$ cat src/rtl/reg_bank_writer.sv
// Write side of the register bank: single-port update of NUM_REGS words with
// load / immediate / increment / decrement, plus a per-register dirty mask.
module reg_bank_writer #(
    parameter int DATA_WIDTH = 16,
    parameter int NUM_REGS   = 9,
    parameter int SEL_WIDTH  = 4,
    parameter int IMM_WIDTH  = 8
) (
    input  logic                           clk,
    input  logic                           rst,
    input  logic                           wr_en,
    input  logic [SEL_WIDTH-1:0]           wr_sel,
    input  logic [1:0]                     wr_op,
    input  logic [DATA_WIDTH-1:0]          wr_data,
    input  logic [IMM_WIDTH-1:0]           wr_imm,
    input  logic [NUM_REGS-1:0]            clr_dirty,
    output logic [NUM_REGS*DATA_WIDTH-1:0] data_out,
    output logic [NUM_REGS-1:0]            dirty,
    output logic                           wr_ack,
    output logic                           wr_err
);

    localparam logic [SEL_WIDTH-1:0] LAST_SEL = SEL_WIDTH'(NUM_REGS - 1);

    logic [DATA_WIDTH-1:0] bank_r [NUM_REGS];
    logic [NUM_REGS-1:0]   dirty_r;
    logic                  ack_r;
    logic                  err_r;

    logic                  legal_s;
    logic [DATA_WIDTH-1:0] cur_s;
    logic [DATA_WIDTH-1:0] next_s;
    logic [NUM_REGS-1:0]   commit_s;

    // Decode the request: legality, current operand, new value and per-register commit strobes
    always_comb begin
        legal_s  = (wr_sel <= LAST_SEL);
        cur_s    = '0;
        next_s   = '0;
        commit_s = '0;
        if (legal_s) begin
            cur_s = bank_r[wr_sel];
        end else begin
            cur_s = '0;
        end
        case (wr_op)
            2'b00:   next_s = wr_data;
            2'b01:   next_s = {{(DATA_WIDTH-IMM_WIDTH){wr_imm[IMM_WIDTH-1]}}, wr_imm};
            2'b10:   next_s = cur_s + DATA_WIDTH'(1);
            2'b11:   next_s = cur_s - DATA_WIDTH'(1);
            default: next_s = cur_s;
        endcase
        for (int k = 0; k < NUM_REGS; k++) begin
            if (wr_en && legal_s && (wr_sel == SEL_WIDTH'(k))) begin
                commit_s[k] = 1'b1;
            end else begin
                commit_s[k] = 1'b0;
            end
        end
    end

    // Bank, dirty mask and response pulses; set beats clear on the same register
    always_ff @(posedge clk or posedge rst) begin
        if (rst) begin
            for (int k = 0; k < NUM_REGS; k++) begin
                bank_r[k] <= '0;
            end
            dirty_r <= '0;
            ack_r   <= 1'b0;
            err_r   <= 1'b0;
        end else begin
            for (int k = 0; k < NUM_REGS; k++) begin
                if (commit_s[k]) begin
                    bank_r[k] <= next_s;
                end
            end
            dirty_r <= (dirty_r & ~clr_dirty) | commit_s;
            ack_r   <= wr_en & legal_s;
            err_r   <= wr_en & ~legal_s;
        end
    end

    for (genvar g = 0; g < NUM_REGS; g++) begin : g_flat
        assign data_out[DATA_WIDTH*g +: DATA_WIDTH] = bank_r[g];
    end

    assign dirty  = dirty_r;
    assign wr_ack = ack_r;
    assign wr_err = err_r;

endmodule

$ cat config.mk
export PLATFORM = asap7
export DESIGN_NAME = reg_bank_writer
export DESIGN_NICKNAME = d
export VERILOG_FILES = /design/src/rtl/reg_bank_writer.sv
export SDC_FILE = /design/constraint.sdc
export NUM_CORES = 1
export LEC_CHECK = 0
export BUFFER_PORTS_ARGS = -buffer_cell BUFx2_ASAP7_75t_R
export CORE_ASPECT_RATIO = 1.2
export CORE_MARGIN = 2
export CORE_UTILIZATION = 45
export CORNER = BC
export CTS_CLUSTER_SIZE = 24
export DETAILED_ROUTE_END_ITERATION = 10
export PLACE_DENSITY = 0.64
export SLEW_MARGIN = 20
export SYNTH_ARGS = -nofsm -noshare
export SYNTH_HDL_FRONTEND = slang
export SYNTH_SLANG_ARGS = --single-unit
$ cat constraint.sdc
# times in ps, capacitances in fF
create_clock -name clk -period 480 [get_ports clk]
set_input_delay 96 -clock clk [delete_from_list [all_inputs] [get_ports clk]]
set_output_delay 96 -clock clk [all_outputs]
set_load 0.5 [all_outputs]
# Word level (Yosys, flattened, before mapping)
# Index checks and enable logic that the tools add are counted.
[word_totals]
regBits = 155
latchBits = 0
ramBits = 0
romBits = 0
in_bits = 42
output_inout_bits = 155
wordCells = 60
n_memories = 0
[op_classes]
n_addsub = 2
n_mul = 0
n_div = 0
order_cmp = 2
n_eq_ne = 11
n_shift = 0
muxes = 14
n_bitwise = 7
reduce_logical = 12
[op_table]
columns = ["op", "n"]
rows = [
  ["16-bit binary-select mux with 4-bit select", 1],
  ["16-bit one-hot mux with 4 select lines", 1],
  ["16-bit 2-to-1 mux", 3],
  ["16-bit by 1-bit adder with 16-bit output (second input constant)", 1],
  ["4-bit by 3-bit == test with 1-bit output (second input constant)", 4],
  ["16-bit by 1-bit subtractor with 16-bit output (second input constant)", 1],
  ["1-bit logical AND", 10],
  ["9-bit AND", 1],
  ["1-bit 2-to-1 mux", 9],
  ["9-bit inverter", 1],
  ["9-bit bitwise OR", 1],
  ["4-bit by 2-bit == test with 1-bit output (second input constant)", 2],
  ["5-bit greater-or-equal comparator (second input constant)", 1],
  ["4-bit inverter with 5-bit output", 1],
  ["2-bit == test (second input constant)", 2],
  ["4-bit by 1-bit == test with 1-bit output (second input constant)", 1],
  ["4-bit == test (second input constant)", 1],
  ["4-bit less-or-equal comparator (second input constant)", 1],
  ["4-bit logical NOT", 1],
  ["1-bit AND", 2],
  ["2-bit by 1-bit == test with 1-bit output (second input constant)", 1],
  ["2-bit logical NOT", 1],
  ["1-bit inverter", 1],
]

# Depth between registers and ports, before layout
# Gate-level depths: netlist of the first run.
[depth]
word_depth = 7
depth_mapped = 17

# Worst setup path after synthesis of the first run
# OpenSTA, ideal clock, no wires.
[synth_timing]
path_kind = "in2reg"
startpoint = "input wr_sel[0]"
endpoint = "register bank_r, in the netlist data_out[60]"
setup_time_ps = 15.0
arrival_time_ps = 415.0
required_ps = 465.0
slack_ps = 50.0
path_stages = 17
n_path_buf = 4
cell_sequence = "BUFx12f -> BUFx12f -> BUFx3 -> NAND2x1 -> OA211x2 -> AO21x1 -> AOI221x1 -> INVx1 -> FAx1 -> INVx1 -> OR5x1 -> OA211x2 -> AND3x2 -> OA21x2 -> OA31x2 -> BUFx4f -> AOI21x1"
[synth_between]
elab_chain_len = 7
word_cells_on_any_way = 13
[synth_lines]
columns = ["element", "line_no", "rtl"]
rows = [
  ["start: declaration", "12", "input logic [SEL_WIDTH-1:0] wr_sel,"],
  ["4-bit inverter with 5-bit output (implied by the code)", "42", "cur_s = bank_r[wr_sel];"],
  ["16-bit binary-select mux with 4-bit select", "42", ""],
  ["16-bit 2-to-1 mux (implied by the code) (2 in series)", "42", ""],
  ["16-bit 2-to-1 mux", "41", "if (legal_s) begin"],
  ["16-bit by 1-bit subtractor with 16-bit output / 16-bit by 1-bit adder with 16-bit output (equally long branches)", "50, 49", ""],
  ["16-bit one-hot mux with 4 select lines", "46", "case (wr_op)"],
  ["end signal: indexed assignment", "74", "bank_r[k] <= next_s;"],
  ["end: declaration", "25", "logic [DATA_WIDTH-1:0] bank_r [NUM_REGS];"],
]
# Several ways; a longest one is shown, not always the timed one. The select of a mux whose other input is x is not followed.
# A chain may end at the register's enable or synchronous reset.

# Worst setup path in the final report of the first run
[layout_timing]
startpoint = "input wr_sel[0]"
endpoint = "register bank_r, in the netlist data_out[61]"
# Same word-level chain as after synthesis.

==> results of run 1 <==
-- layer usage --
| layer | GRT usage | share of wire | vias to the layer above |
|---|---|---|---|
| M5 | 0.0274 | 0.029 | 0 |
| M6 | 0 | 0 | 0 |
| M7 | 0 | 0 | - |
| M1 | - | - | 4214 |
| M3 | 0.216 | 0.48 | 875 |
| M4 | 0.0446 | 0.13 | 121 |
| M2 | 0.245 | 0.36 | 6655 |
-- final cells by class --
cell class	instances	area share
tie	155	0.0395
multi-input combinational	725	0.422
tap	144	0.0244
clock buffer	23	0.0258
clock inverter	8	0.00407
timing repair buffer	222	0.0975
inverter	176	0.0451
sequential	155	0.342
-- critical path, delay by kind of cell --
| family | cells | cell delay [ps] |
|---|---|---|
| xor gates and xnor gates | 1 | 29 |
| buffers and inverters | 2 | 69 |
| and+or+nand+nor | 6 | 144 |
| AOI/OAI and AO/OA | 3 | 84 |
-- worst paths after layout --
kind | endpoint | start | depth (start not counted) | slack (ps)
min in group asynchronous | data_out[56] | rst | 2 | 46
max | data_out[61] | wr_sel[0] | 12 | 77
max in group asynchronous | data_out[103] | rst | 3 | 293
min | dirty[6] | clr_dirty[6] | 2 | 35
max reg2reg | data_out[42] | data_out[80] | 13 | 117
min reg2reg | dirty[3] | dirty[3] | 1 | 38
-- power breakdown --
group          internal, mW  switching (mW)  total [mW]
clock network         0.266           0.200       0.465
registers             0.563          0.0765       0.640
logic                 0.391           0.338       0.730
-- metrics by stage --
| stage | cells | worst slack (ps) | cell area (um2) | util | hold slack (ps) |
|---|---|---|---|---|---|
| 3_5_place_dp | 1577 | 23.9 | 167 | 0.524 | 38.2 |
| 4_1_cts | 1608 | 87.6 | 172 | 0.540 | 33.0 |
| 6_report | 1608 | 76.9 | 172 | 0.540 | 34.7 |
| 3_3_place_gp | 1577 | 25.6 | 167 | 0.524 | 38.0 |
| 2_1_floorplan | 1285 | 50.0 | 153 | - | 37.0 |
| 5_1_grt | 1608 | 76.5 | 172 | 0.540 | 29.6 |
-- cell families (layout without fill, tap and decap cells) --
| kind of cell | count (synthesis) | count (layout) | synth area share |
|---|---|---|---|
| buffers and inverters | 250 | 429 | 0.101 |
| and+or+nand+nor | 386 | 386 | 0.240 |
| other | 1 | 155 | 0.000300 |
| DFF | 155 | 155 | 0.402 |
| adders and majority gates | 1 | 1 | 0.00140 |
| AOI/OAI and AO/OA | 313 | 313 | 0.228 |
| xor gates and xnor gates | 25 | 25 | 0.0276 |
-- cells in the mapped netlist, types with 2 or more instances --
library cell	count	area, um2
AND2x2_ASAP7_75t_R	138	12.1
AND3x1_ASAP7_75t_R	33	2.89
AND3x2_ASAP7_75t_R	3	0.306
AND4x1_ASAP7_75t_R	3	0.306
AND5x1_ASAP7_75t_R	3	0.350
AO211x2_ASAP7_75t_R	3	0.700
AO21x1_ASAP7_75t_R	146	12.8
AO222x2_ASAP7_75t_R	4	0.700
AO32x1_ASAP7_75t_R	13	1.52
AOI211x1_ASAP7_75t_R	4	0.700
AOI21x1_ASAP7_75t_R	15	1.75
AOI22x1_ASAP7_75t_R	9	1.31
BUFx12f_ASAP7_75t_R	5	1.31
BUFx2_ASAP7_75t_R	54	3.94
BUFx3_ASAP7_75t_R	5	0.437
BUFx4f_ASAP7_75t_R	4	0.467
BUFx6f_ASAP7_75t_R	6	0.875
DFFASRHQNx1_ASAP7_75t_R	155	58.8
INVx1_ASAP7_75t_R	175	7.65
NAND2x1_ASAP7_75t_R	96	8.40
NAND3x1_ASAP7_75t_R	2	0.321
NOR2x1_ASAP7_75t_R	36	3.15
NOR3x1_ASAP7_75t_R	2	0.321
OA211x2_ASAP7_75t_R	50	5.83
OA21x2_ASAP7_75t_R	42	4.29
OA31x2_ASAP7_75t_R	2	0.437
OAI21x1_ASAP7_75t_R	17	1.98
OR2x2_ASAP7_75t_R	11	0.962
OR3x1_ASAP7_75t_R	26	2.27
OR3x2_ASAP7_75t_R	3	0.306
OR4x1_ASAP7_75t_R	24	2.45
OR5x1_ASAP7_75t_R	4	0.467
XNOR2x2_ASAP7_75t_R	23	3.69
-- registers in the layout, summed over array words and instances (netlist names) --
register,cells
data_out,144
dirty,9
wr_ack,1
wr_err,1
==> results.rst, run 1 <==
.. list-table::
   :header-rows: 1

   * - Metric
     - Value
   * - Setup-failing EPs final
     - 0
   * - Final number of hold-violating endpoints
     - 0
   * - Global-route congestion overflow total
     - 0
   * - Total Routed Length
     - 4490 um
   * - Outcome
     - finished, final reports clean
   * - Number of global-route vias before repair
     - 10.2k
   * - Seq. cell area
     - 58.8 um2
   * - Tightest Hold Check Type
     - input port to flip-flop
   * - Vias
     - 11.9k
   * - M4 wirelength from detailed routing
     - 595 um
   * - Clock latency on the worst-skew pair
     - around 66 ps
   * - Clock slew seen by the registers of the worst setup and hold paths
     - 13 ps
   * - Max-cap check violation count
     - 0
   * - Die outline area
     - between 400 and 500 um2
   * - Worst Skew
     - 5.68 ps
   * - RSZ-0062 raised after global routing
     - no
   * - Highest Clock Rate
     - between 2000 and 2500 MHz
   * - Height of the chip
     - 23.7 um
   * - M2 Wirelength
     - approximately 1600 um
   * - Delay of the slowest cell on the worst path
     - 50 ps
   * - Avg Synthesized Cell Area
     - between 0.1 and 0.15 um2
   * - Worst Setup End Kind
     - flip-flop
   * - Clock buffer depth
     - 2
   * - TritonCTS clock tree
     - done
   * - Post-synth ARST share
     - 1.00
   * - Maximum resistive drop on vdd
     - 3090 uV
   * - Number of different library cells in the post-synthesis netlist
     - 48
   * - Total number of clock tree sinks
     - 155
   * - Length of the first detailed-routing pass in iterations
     - 4
   * - CP max-delay cell
     - OR3x1_ASAP7_75t_R
   * - Post-Route Setup TNS
     - 0 ps
   * - Area of combinational cells with multiple inputs
     - 72.5 um2
   * - Buffers on Ports
     - slightly below 200
   * - Critical Path AT
     - approximately 450 ps
   * - Type of the setup path with the least slack
     - input port to flip-flop
   * - First-pass GRT wire length
     - ~6400 um
   * - Core area
     - 318 um2
   * - Overall power of the completed layout
     - 1.83 mW
   * - Routed wirelength normalized by instance count
     - 2.79 um
   * - Number of diodes added for antenna fixing
     - 0
   * - Startpoint Class
     - input port
   * - Sequential share of the synthesized area
     - 0.402
   * - Global routing usage summed across all routing layers
     - 0.109
   * - Nets@finish
     - between 1k and 1.5k
   * - Total of flip-flops plus latches after synthesis
     - 155
   * - Initial cell density of the core
     - 0.459
   * - DRC violations left
     - 0
   * - Routed wl M3
     - 2170 um
   * - Number of warnings issued by yosys
     - 1
   * - Synth Flop Type
     - DFFASRHQNx1_ASAP7_75t_R
   * - Floorplan row count
     - 72
   * - Number of standard cells after synthesis
     - about 1.1k
   * - Slew of the pin with the lowest slew margin
     - 249 ps
   * - Ratio of cells with drive above 1 in the final layout
     - 0.370
   * - Antenna Nets Post-Route
     - 0
   * - H-tree Lvls
     - 4
   * - Max_slew headroom
     - 0.221
   * - Required time reported for the critical path endpoint
     - 524 ps
   * - Time the worst path needs with I/O delays and setup
     - roughly 400 ps
   * - Part of the cycle the worst path needs
     - 0.840
   * - Average via count per standard cell
     - about 7.4
   * - Horizontal extent of the die
     - 20.4 um
   * - Leak pwr
     - 92.7 nW
   * - Pins over their slew limit
     - 0
   * - Gates resized, CTS repair
     - 0
   * - Crit path cell chain
     - BUFx3, BUFx3, NAND2x1, OA211x2, OR3x1, AO32x2, XNOR2x2, AND5x1, NOR3x1, AND4x1, OR3x1, AOI22x1
   * - # hold bufs at CTS
     - 0
   * - Leading cell type in the layout, fill and taps excluded
     - BUFx2_ASAP7_75t_R
   * - Highest-count cells in the layout ignoring fill and taps
     - 196 x BUFx2_ASAP7_75t_R, 174 x INVx1_ASAP7_75t_R, 155 x DFFASRHQNx1_ASAP7_75t_R, 155 x TIEHIx1_ASAP7_75t_R, 146 x AO21x1_ASAP7_75t_R
   * - Maximum number of pins on one net before global-route repair
     - 76
   * - CTS buffer count
     - 17
   * - Clock root buffer
     - BUFx4_ASAP7_75t_R
   * - Weighted congestion at the end of routability-driven global placement
     - 0.609
   * - DRT iter0 DRCs
     - 268
   * - I/O pin total
     - 197
   * - Filler cell count
     - approximately 1.8k
   * - Synth-to-layout area growth
     - 17.7%
   * - Total half-perimeter wirelength after legalization and detailed placement
     - between 3000 and 4000 um
   * - Cell area power density
     - 10700 nW/um2
   * - Post-CTS setup buffer count
     - 0
   * - Synthesized area
     - 146 um2
   * - Largest driver fanout on the critical path
     - 28
Power figures use the tool's default switching activity.
==> run 2, diff against run 1 <==
PLACE_DENSITY = 0.66   (was 0.64)
clock period = 340 ps   (was 480 ps; I/O delays follow)
==> run 2 against run 1 <==
  * Register-to-register slack worse by 100 ps
  * Critical path depth is 1 higher
  * Clock-buffer cell count down 4
  * Power is 45% higher
==> results.rst, run 2 (same netlist as run 1, synthesis figures left out) <==
.. list-table::
   :header-rows: 1

   * - Metric
     - Value
   * - Startpoint Class
     - flip-flop (was input port)
   * - Cell area power density
     - 14600 nW/um2 (was 10700 nW/um2)
   * - Clock latency on the worst-skew pair
     - 69 ps (was 66 ps)
   * - CP max-delay cell
     - DFFASRHQNx1_ASAP7_75t_R (was OR3x1_ASAP7_75t_R)
   * - Delay of the slowest cell on the worst path
     - 49 ps (was 50 ps)
   * - M2 Wirelength
     - 1550 um (was 1600 um)
   * - Final number of hold-violating endpoints
     - 0 (unchanged)
   * - Weighted congestion at the end of routability-driven global placement
     - 0.614 (was 0.609)
   * - DRT iter0 DRCs
     - 270 (was 268)
   * - Clock buffer depth
     - 2 (unchanged)
   * - First-pass GRT wire length
     - 6650 um (was 6430 um)
   * - Core area
     - 318 um2 (unchanged)
   * - Total half-perimeter wirelength after legalization and detailed placement
     - 3600 um (was 3340 um)
   * - Critical Path AT
     - 376 ps (was 447 ps)
   * - Floorplan row count
     - 72 (unchanged)
   * - Part of the cycle the worst path needs
     - 0.961
   * - Leak pwr
     - 103 nW (was 92.7 nW)
   * - Gates resized, CTS repair
     - 0 (unchanged)
   * - Post-DP Area
     - 177 um2 (was 167 um2)
   * - M4 wirelength from detailed routing
     - 639 um (was 595 um)
   * - Height of the chip
     - 23.7 um (unchanged)
   * - # hold bufs at CTS
     - 0 (unchanged)
   * - Routed wl M3
     - 2300 um (was 2170 um)
   * - H-tree Lvls
     - 4 (unchanged)
   * - Length of the first detailed-routing pass in iterations
     - 4 (unchanged)
   * - Worst Skew
     - 9.87 ps (was 5.68 ps)
   * - Number of diodes added for antenna fixing
     - 0 (unchanged)
   * - Setup-failing EPs final
     - 0 (unchanged)
   * - Buffers on Ports
     - 196 (unchanged)
   * - Required time reported for the critical path endpoint
     - 389 ps (was 524 ps)
   * - Pins over their slew limit
     - 0 (unchanged)
   * - Total number of clock tree sinks
     - 155 (unchanged)
   * - Synth-to-layout area growth
     - 24.9% (was 17.7%)
   * - Die outline area
     - 485 um2 (unchanged)
   * - Time the worst path needs with I/O delays and setup
     - 327 ps
   * - DP Worst Slack
     - -39.0 ps (was 23.9 ps)
   * - Non-Filler Cell Area, Final
     - 182 um2 (was 172 um2)
   * - Initial cell density of the core
     - 0.459 (unchanged)
   * - Worst-case setup margin in the final layout
     - 13.3 ps (was 76.9 ps)
   * - Nets@finish
     - 1591 (was 1495)
   * - Number of global-route vias before repair
     - 10.8k (was 10.2k)
   * - Antenna Nets Post-Route
     - 0 (unchanged)
   * - I/O pin total
     - 197 (unchanged)
   * - Clock root buffer
     - BUFx4_ASAP7_75t_R (unchanged)
   * - Max-cap check violation count
     - 0 (unchanged)
   * - Leading cell type in the layout, fill and taps excluded
     - BUFx2_ASAP7_75t_R (unchanged)
   * - Ratio of cells with drive above 1 in the final layout
     - 0.411 (was 0.370)
   * - CTS buffer count
     - 17 (unchanged)
   * - Max_slew headroom
     - 0.408 (was 0.221)
   * - Largest driver fanout on the critical path
     - 5 (was 28)
   * - Horizontal extent of the die
     - 20.4 um (unchanged)
   * - Clock slew seen by the registers of the worst setup and hold paths
     - 13 ps (about the same)
   * - Global-route congestion overflow total
     - 0 (unchanged)
   * - Highest Clock Rate
     - 3060 MHz
   * - Average via count per standard cell
     - 7.26 (was 7.38)
   * - Worst Setup End Kind
     - flip-flop (unchanged)
   * - Routed wirelength normalized by instance count
     - 2.72 um (was 2.79 um)
   * - TritonCTS clock tree
     - done (unchanged)
   * - RSZ-0062 raised after global routing
     - no (unchanged)
   * - Maximum resistive drop on vdd
     - 4840 uV (was 3090 uV)
   * - Outcome
     - finished, final reports clean (unchanged)
   * - Vias
     - 12.4k (was 11.9k)
   * - Type of the setup path with the least slack
     - flip-flop to flip-flop (was input port to flip-flop)
   * - Flip-flop count of the largest register after layout
     - 144 (unchanged)
   * - Post-CTS setup buffer count
     - 0 (unchanged)
   * - Total Routed Length
     - 4630 um (was 4490 um)
   * - Maximum number of pins on one net before global-route repair
     - 63 (was 76)
   * - Tightest Hold Check Type
     - input port to flip-flop (unchanged)
   * - Highest-count cells in the layout ignoring fill and taps
     - 195 x BUFx2_ASAP7_75t_R, 174 x INVx1_ASAP7_75t_R, 155 x DFFASRHQNx1_ASAP7_75t_R, 155 x TIEHIx1_ASAP7_75t_R, 145 x AO21x1_ASAP7_75t_R (was 196 x BUFx2_ASAP7_75t_R, 174 x INVx1_ASAP7_75t_R, 155 x DFFASRHQNx1_ASAP7_75t_R, 155 x TIEHIx1_ASAP7_75t_R, 146 x AO21x1_ASAP7_75t_R)
   * - DRC violations left
     - 0 (unchanged)
   * - Crit path cell chain
     - NAND2x1, OA211x2, AO21x1, AOI221x1, INVx1, FAx1, INVx1, OR5x1, OA211x2, AO21x1, XNOR2x2, AO21x2, OA21x2 (was BUFx3, BUFx3, NAND2x1, OA211x2, OR3x1, AO32x2, XNOR2x2, AND5x1, NOR3x1, AND4x1, OR3x1, AOI22x1)
   * - Global routing usage summed across all routing layers
     - 0.112 (was 0.109)
   * - Slew of the pin with the lowest slew margin
     - 190 ps (was 249 ps)
[run 2: cell count changes in the layout (fill, tap and decap cells not counted), sizes merged]
cell	delta
BUF	+91
INV	+2
CKINVDC	+3
AO21	+1
[run 2: cell type report]
type	instances	area, um2
Tie cell	155	6.78
Clock inverter	13	1.91
Inverter	176	7.74
Timing Repair Buffer	317	26.5
Fill cell	1836	136
Sequential cell	155	58.8
Tap cell	144	4.20
Clock buffer	19	3.83
Multi-Input combinational cell	726	72.7
[run 2: worst paths after layout]
path | from | endpoint | slack [ps] | cells after the start
worst min-delay path | clr_dirty[6] | dirty[6] | 8 | 2
min in group asynchronous | rst | data_out[24] | 19 | 2
worst min register to register | dirty[1] | dirty[1] | 39 | 1
worst max-delay path | data_out[80] | data_out[10] | 13 | 13
max in group asynchronous | rst | data_out[95] | 212 | 3
worst max register to register | data_out[80] | data_out[10] | 13 | 13
[run 2: through the flow]
stage          total power, mW   util  TNS (ps)  hold WS [ps]  cells
6_report                  2.67  0.573         0          8.13   1705
5_1_grt                   2.75  0.573         0          3.10   1705
4_1_cts                   2.67  0.573         0          4.77   1704
3_5_place_dp              2.02  0.555     -2835          38.3   1672
3_3_place_gp              2.01  0.555     -2715          37.9   1672
2_1_floorplan             1.65      -     -2038          37.0   1285
[run 2: layer usage]
layer / share of wire / GRT usage
M7: 0 / 0
M6: 0 / 0
M5: 0.031 / 0.0252
M4: 0.14 / 0.0404
M3: 0.50 / 0.233
M2: 0.33 / 0.247
[run 2: worst max-delay path: cells and delay by family, from the launching register on]
kind                       cells  cell delay [ps]
and+or+nand+nor                2               34
DFF                            1               49
AOI/OAI and AO/OA              7              150
buffers and inverters          2               27
xor gates and xnor gates       1               25
adders and majority gates      1               22
[run 2: power breakdown]
group	internal (mW)	switching (mW)
clock	0.347	0.312
sequential	0.794	0.110
combinational	0.606	0.497
total	1.75	0.919
==> run 3, diff against run 2 <==
clock period = 290 ps   (was 340 ps; I/O delays follow)
==> run 3 against run 2 <==
  * The run now ends with negative setup slack unresolved
  * Sequential share of layout area is 2.4 points lower
  * Hold slack worse by 1.2 ps
  * Clock skew is 5.5 ps lower
  * Critical path depth is 1 higher
  * Cell count is 7.9% higher
  * First-iteration DRC count is 8.5% lower
  * Highest routed layer is now M6
==> results.rst, run 3 (same netlist as run 1, synthesis figures left out) <==
.. list-table::
   :header-rows: 1

   * - Metric
     - Value
   * - Synth-to-layout area growth
     - 34.9% (was 24.9%)
   * - Weighted congestion at the end of routability-driven global placement
     - 0.621 (was 0.614)
   * - Final number of hold-violating endpoints
     - 0 (unchanged)
   * - First-pass GRT wire length
     - 7180 um (was 6650 um)
   * - Max-cap check violation count
     - 0 (unchanged)
   * - Required time reported for the critical path endpoint
     - 340 ps (was 389 ps)
   * - Total Routed Length
     - 5010 um (was 4630 um)
   * - Leading cell type in the layout, fill and taps excluded
     - BUFx2_ASAP7_75t_R (unchanged)
   * - Die outline area
     - 485 um2 (unchanged)
   * - Length of the first detailed-routing pass in iterations
     - 4 (unchanged)
   * - Worst reg2reg path depth
     - 14 (was 13)
   * - Type of the setup path with the least slack
     - flip-flop to flip-flop (unchanged)
   * - Worst Setup End Kind
     - flip-flop (unchanged)
   * - Worst Skew
     - 4.39 ps (was 9.87 ps)
   * - Global routing usage summed across all routing layers
     - 0.122 (was 0.112)
   * - Tightest Hold Check Type
     - input port to asynchronous set/reset pin (was input port to flip-flop)
   * - Routed wirelength normalized by instance count
     - 2.73 um (was 2.72 um)
   * - Cell Count Post-Placement
     - 1756 (was 1672)
   * - Time the worst path needs with I/O delays and setup
     - 326 ps (was 327 ps)
   * - Vias
     - 13.2k (was 12.4k)
   * - Startpoint Class
     - flip-flop (unchanged)
   * - Antenna Nets Post-Route
     - 0 (unchanged)
   * - Total number of clock tree sinks
     - 155 (unchanged)
   * - TritonCTS clock tree
     - done (unchanged)
   * - Non-Filler Instances
     - 1840 (was 1705)
   * - End of the worst register-to-register path
     - data_out[62] (was data_out[10])
   * - Height of the chip
     - 23.7 um (unchanged)
   * - Outcome
     - finished with violations (was finished, final reports clean)
   * - Maximum number of pins on one net before global-route repair
     - 51 (was 63)
   * - Violated checks
     - negative setup slack
   * - Number of global-route vias before repair
     - 11.6k (was 10.8k)
   * - Buffers on Ports
     - 196 (unchanged)
   * - DRC violations left
     - 0 (unchanged)
   * - CP max-delay cell
     - DFFASRHQNx1_ASAP7_75t_R (unchanged)
   * - Floorplan row count
     - 72 (unchanged)
   * - Flip-flop count of the largest register after layout
     - 144 (unchanged)
   * - Largest driver fanout on the critical path
     - 9 (was 5)
   * - Register-to-register setup slack
     - -36 ps (was 13 ps)
   * - Cell area power density
     - 17000 nW/um2 (was 14600 nW/um2)
   * - Ratio of cells with drive above 1 in the final layout
     - 0.472 (was 0.411)
   * - Highest-count cells in the layout ignoring fill and taps
     - 206 x BUFx2_ASAP7_75t_R, 204 x BUFx3_ASAP7_75t_R, 172 x INVx1_ASAP7_75t_R (was 195 x BUFx2_ASAP7_75t_R, 174 x INVx1_ASAP7_75t_R, 155 x DFFASRHQNx1_ASAP7_75t_R, 155 x TIEHIx1_ASAP7_75t_R, 145 x AO21x1_ASAP7_75t_R)
   * - Number of diodes added for antenna fixing
     - 0 (unchanged)
   * - Setup-failing EPs final
     - 77 (was 0)
   * - Clock root buffer
     - BUFx4_ASAP7_75t_R (unchanged)
   * - Max_slew headroom
     - 0.433 (was 0.408)
   * - Crit path cell chain
     - NAND2x1, OA211x2, AO21x1, AOI221x1, INVx1, FAx1, INVx1, OR5x1, OA211x2, AND3x2, BUFx3, OAI21x1, AND3x4, AO21x1 (was NAND2x1, OA211x2, AO21x1, AOI221x1, INVx1, FAx1, INVx1, OR5x1, OA211x2, AO21x1, XNOR2x2, AO21x2, OA21x2)
   * - Start of the worst register-to-register path
     - data_out[16] (was data_out[80])
   * - Core area
     - 318 um2 (unchanged)
   * - Delay of the slowest cell on the worst path
     - 50 ps (was 49 ps)
   * - I/O pin total
     - 197 (unchanged)
   * - Leak pwr
     - 116 nW (was 103 nW)
   * - Worst-case setup margin in the final layout
     - -36.1 ps (was 13.3 ps)
   * - CP delay by family, top
     - compound AO/OA/AOI/OAI gates (unchanged)
   * - Clock latency on the worst-skew pair
     - 65 ps (was 69 ps)
   * - DRT iter0 DRCs
     - 247 (was 270)
   * - Clock slew seen by the registers of the worst setup and hold paths
     - 13 ps (about the same)
   * - Critical Path AT
     - 376 ps (about the same)
   * - CTS buffer count
     - 17 (unchanged)
   * - Initial cell density of the core
     - 0.459 (unchanged)
   * - Slew of the pin with the lowest slew margin
     - 181 ps (was 190 ps)
   * - Horizontal extent of the die
     - 20.4 um (unchanged)
   * - Pins over their slew limit
     - 0 (unchanged)
   * - Maximum resistive drop on vdd
     - 5770 uV (was 4840 uV)
   * - RSZ-0062 raised after global routing
     - yes (was no)
   * - Final core utilization
     - 0.619 (was 0.573)
   * - Average via count per standard cell
     - 7.19 (was 7.26)
   * - Part of the cycle the worst path needs
     - 1.12 (was 0.961)
   * - Buffers & Inverters on Critical Path
     - 3 (was 2)
   * - Global-route congestion overflow total
     - 0 (unchanged)
   * - Total half-perimeter wirelength after legalization and detailed placement
     - 3700 um (was 3600 um)
   * - Clock buffer depth
     - 2 (unchanged)
   * - Highest Clock Rate
     - 3070 MHz (was 3060 MHz)
   * - H-tree Lvls
     - 4 (unchanged)
   * - Nets@finish
     - 1726 (was 1591)
-- run 3: cell count changes in the layout (fill, tap and decap cells not counted), moves of 7 or more --
| cell | previous run | this run |
|---|---|---|
| NAND2x1_ASAP7_75t_R | 96 | 87 |
| BUFx2_ASAP7_75t_R | 195 | 206 |
| BUFx3_ASAP7_75t_R | 95 | 204 |
| NAND2x2_ASAP7_75t_R | 0 | 9 |
| BUFx12f_ASAP7_75t_R | 0 | 7 |
-- run 3: power by group --
part	leakage, nW	internal (mW)	switching, mW	total [mW]
sequential	17.7	0.931	0.122	1.05
combinational	94.1	0.864	0.649	1.51
clock	4.65	0.421	0.353	0.774
total	116	2.22	1.12	3.34
-- run 3: repair_timing --
item                                   CTS  global route
cloned                                   8             2
hold buffers                             9             0
pin swaps                               51            39
setup buffers                           29             5
gates resized for setup                 37            11
setup endpoints to repair               89            88
endpoints found under the hold margin    9             0
-- run 3: worst max-delay path by stage --
stage / startpoint / to / depth (start not counted)
final: data_out[16] / data_out[62] / 14
after global routing: data_out[80] / data_out[62] / 14
after CTS: data_out[80] / data_out[30] / 14
after detailed placement: wr_sel[0] / data_out[74] / 15
after global placement: wr_sel[0] / data_out[111] / 14
after floorplan: wr_sel[0] / data_out[60] / 17
-- run 3: cell type report --
| class | count | area [um2] |
|---|---|---|
| Fill cell | 1738 | 121 |
| Multi-Input combinational cell | 730 | 74.9 |
| Clock buffer | 22 | 4.16 |
| Inverter | 176 | 7.79 |
| Timing Repair Buffer | 448 | 39.3 |
| Clock inverter | 10 | 1.18 |
| Tie cell | 155 | 6.78 |
| Tap cell | 144 | 4.20 |
| Sequential cell | 155 | 58.8 |
-- run 3: worst reg2reg max path, stage by stage, from the launching register on --
cell,delay (ps)
DFFASRHQNx1_ASAP7_75t_R,50
NAND2x1_ASAP7_75t_R,8
OA211x2_ASAP7_75t_R,25
AO21x1_ASAP7_75t_R,17
AOI221x1_ASAP7_75t_R,13
INVx1_ASAP7_75t_R,15
FAx1_ASAP7_75t_R,22
INVx1_ASAP7_75t_R,15
OR5x1_ASAP7_75t_R,27
OA211x2_ASAP7_75t_R,30
AND3x2_ASAP7_75t_R,18
BUFx3_ASAP7_75t_R,15
OAI21x1_ASAP7_75t_R,10
AND3x4_ASAP7_75t_R,27
AO21x1_ASAP7_75t_R,20
-- run 3: per-stage QoR --
step	instance area (um2)	power (mW)	hold slack (ps)	setup TNS, ps	setup slack [ps]
2_1_floorplan	155	1.94	37.0	-5918	-96.6
3_3_place_gp	185	2.50	37.9	-8274	-80.1
3_5_place_dp	185	2.51	38.3	-8513	-81.3
4_1_cts	196	3.33	6.49	-1369	-32.6
5_1_grt	197	3.44	4.54	-1991	-42.9
6_report	197	3.34	6.91	-1741	-36.1
-- run 3: metal layers --
| metal | vias to the layer above | track usage | share of wire | routed length [um] |
|---|---|---|---|---|
| M1 | 4690 | - | - | - |
| M2 | 7215 | 0.261 | 0.32 | 1600 |
| M3 | 1130 | 0.243 | 0.47 | 2380 |
| M4 | 188 | 0.0550 | 0.16 | 798 |
| M5 | 8 | 0.0365 | 0.044 | 221 |
| M6 | 0 | 0 | 0.0016 | 8 |
| M7 | - | 0 | 0 | 0 |
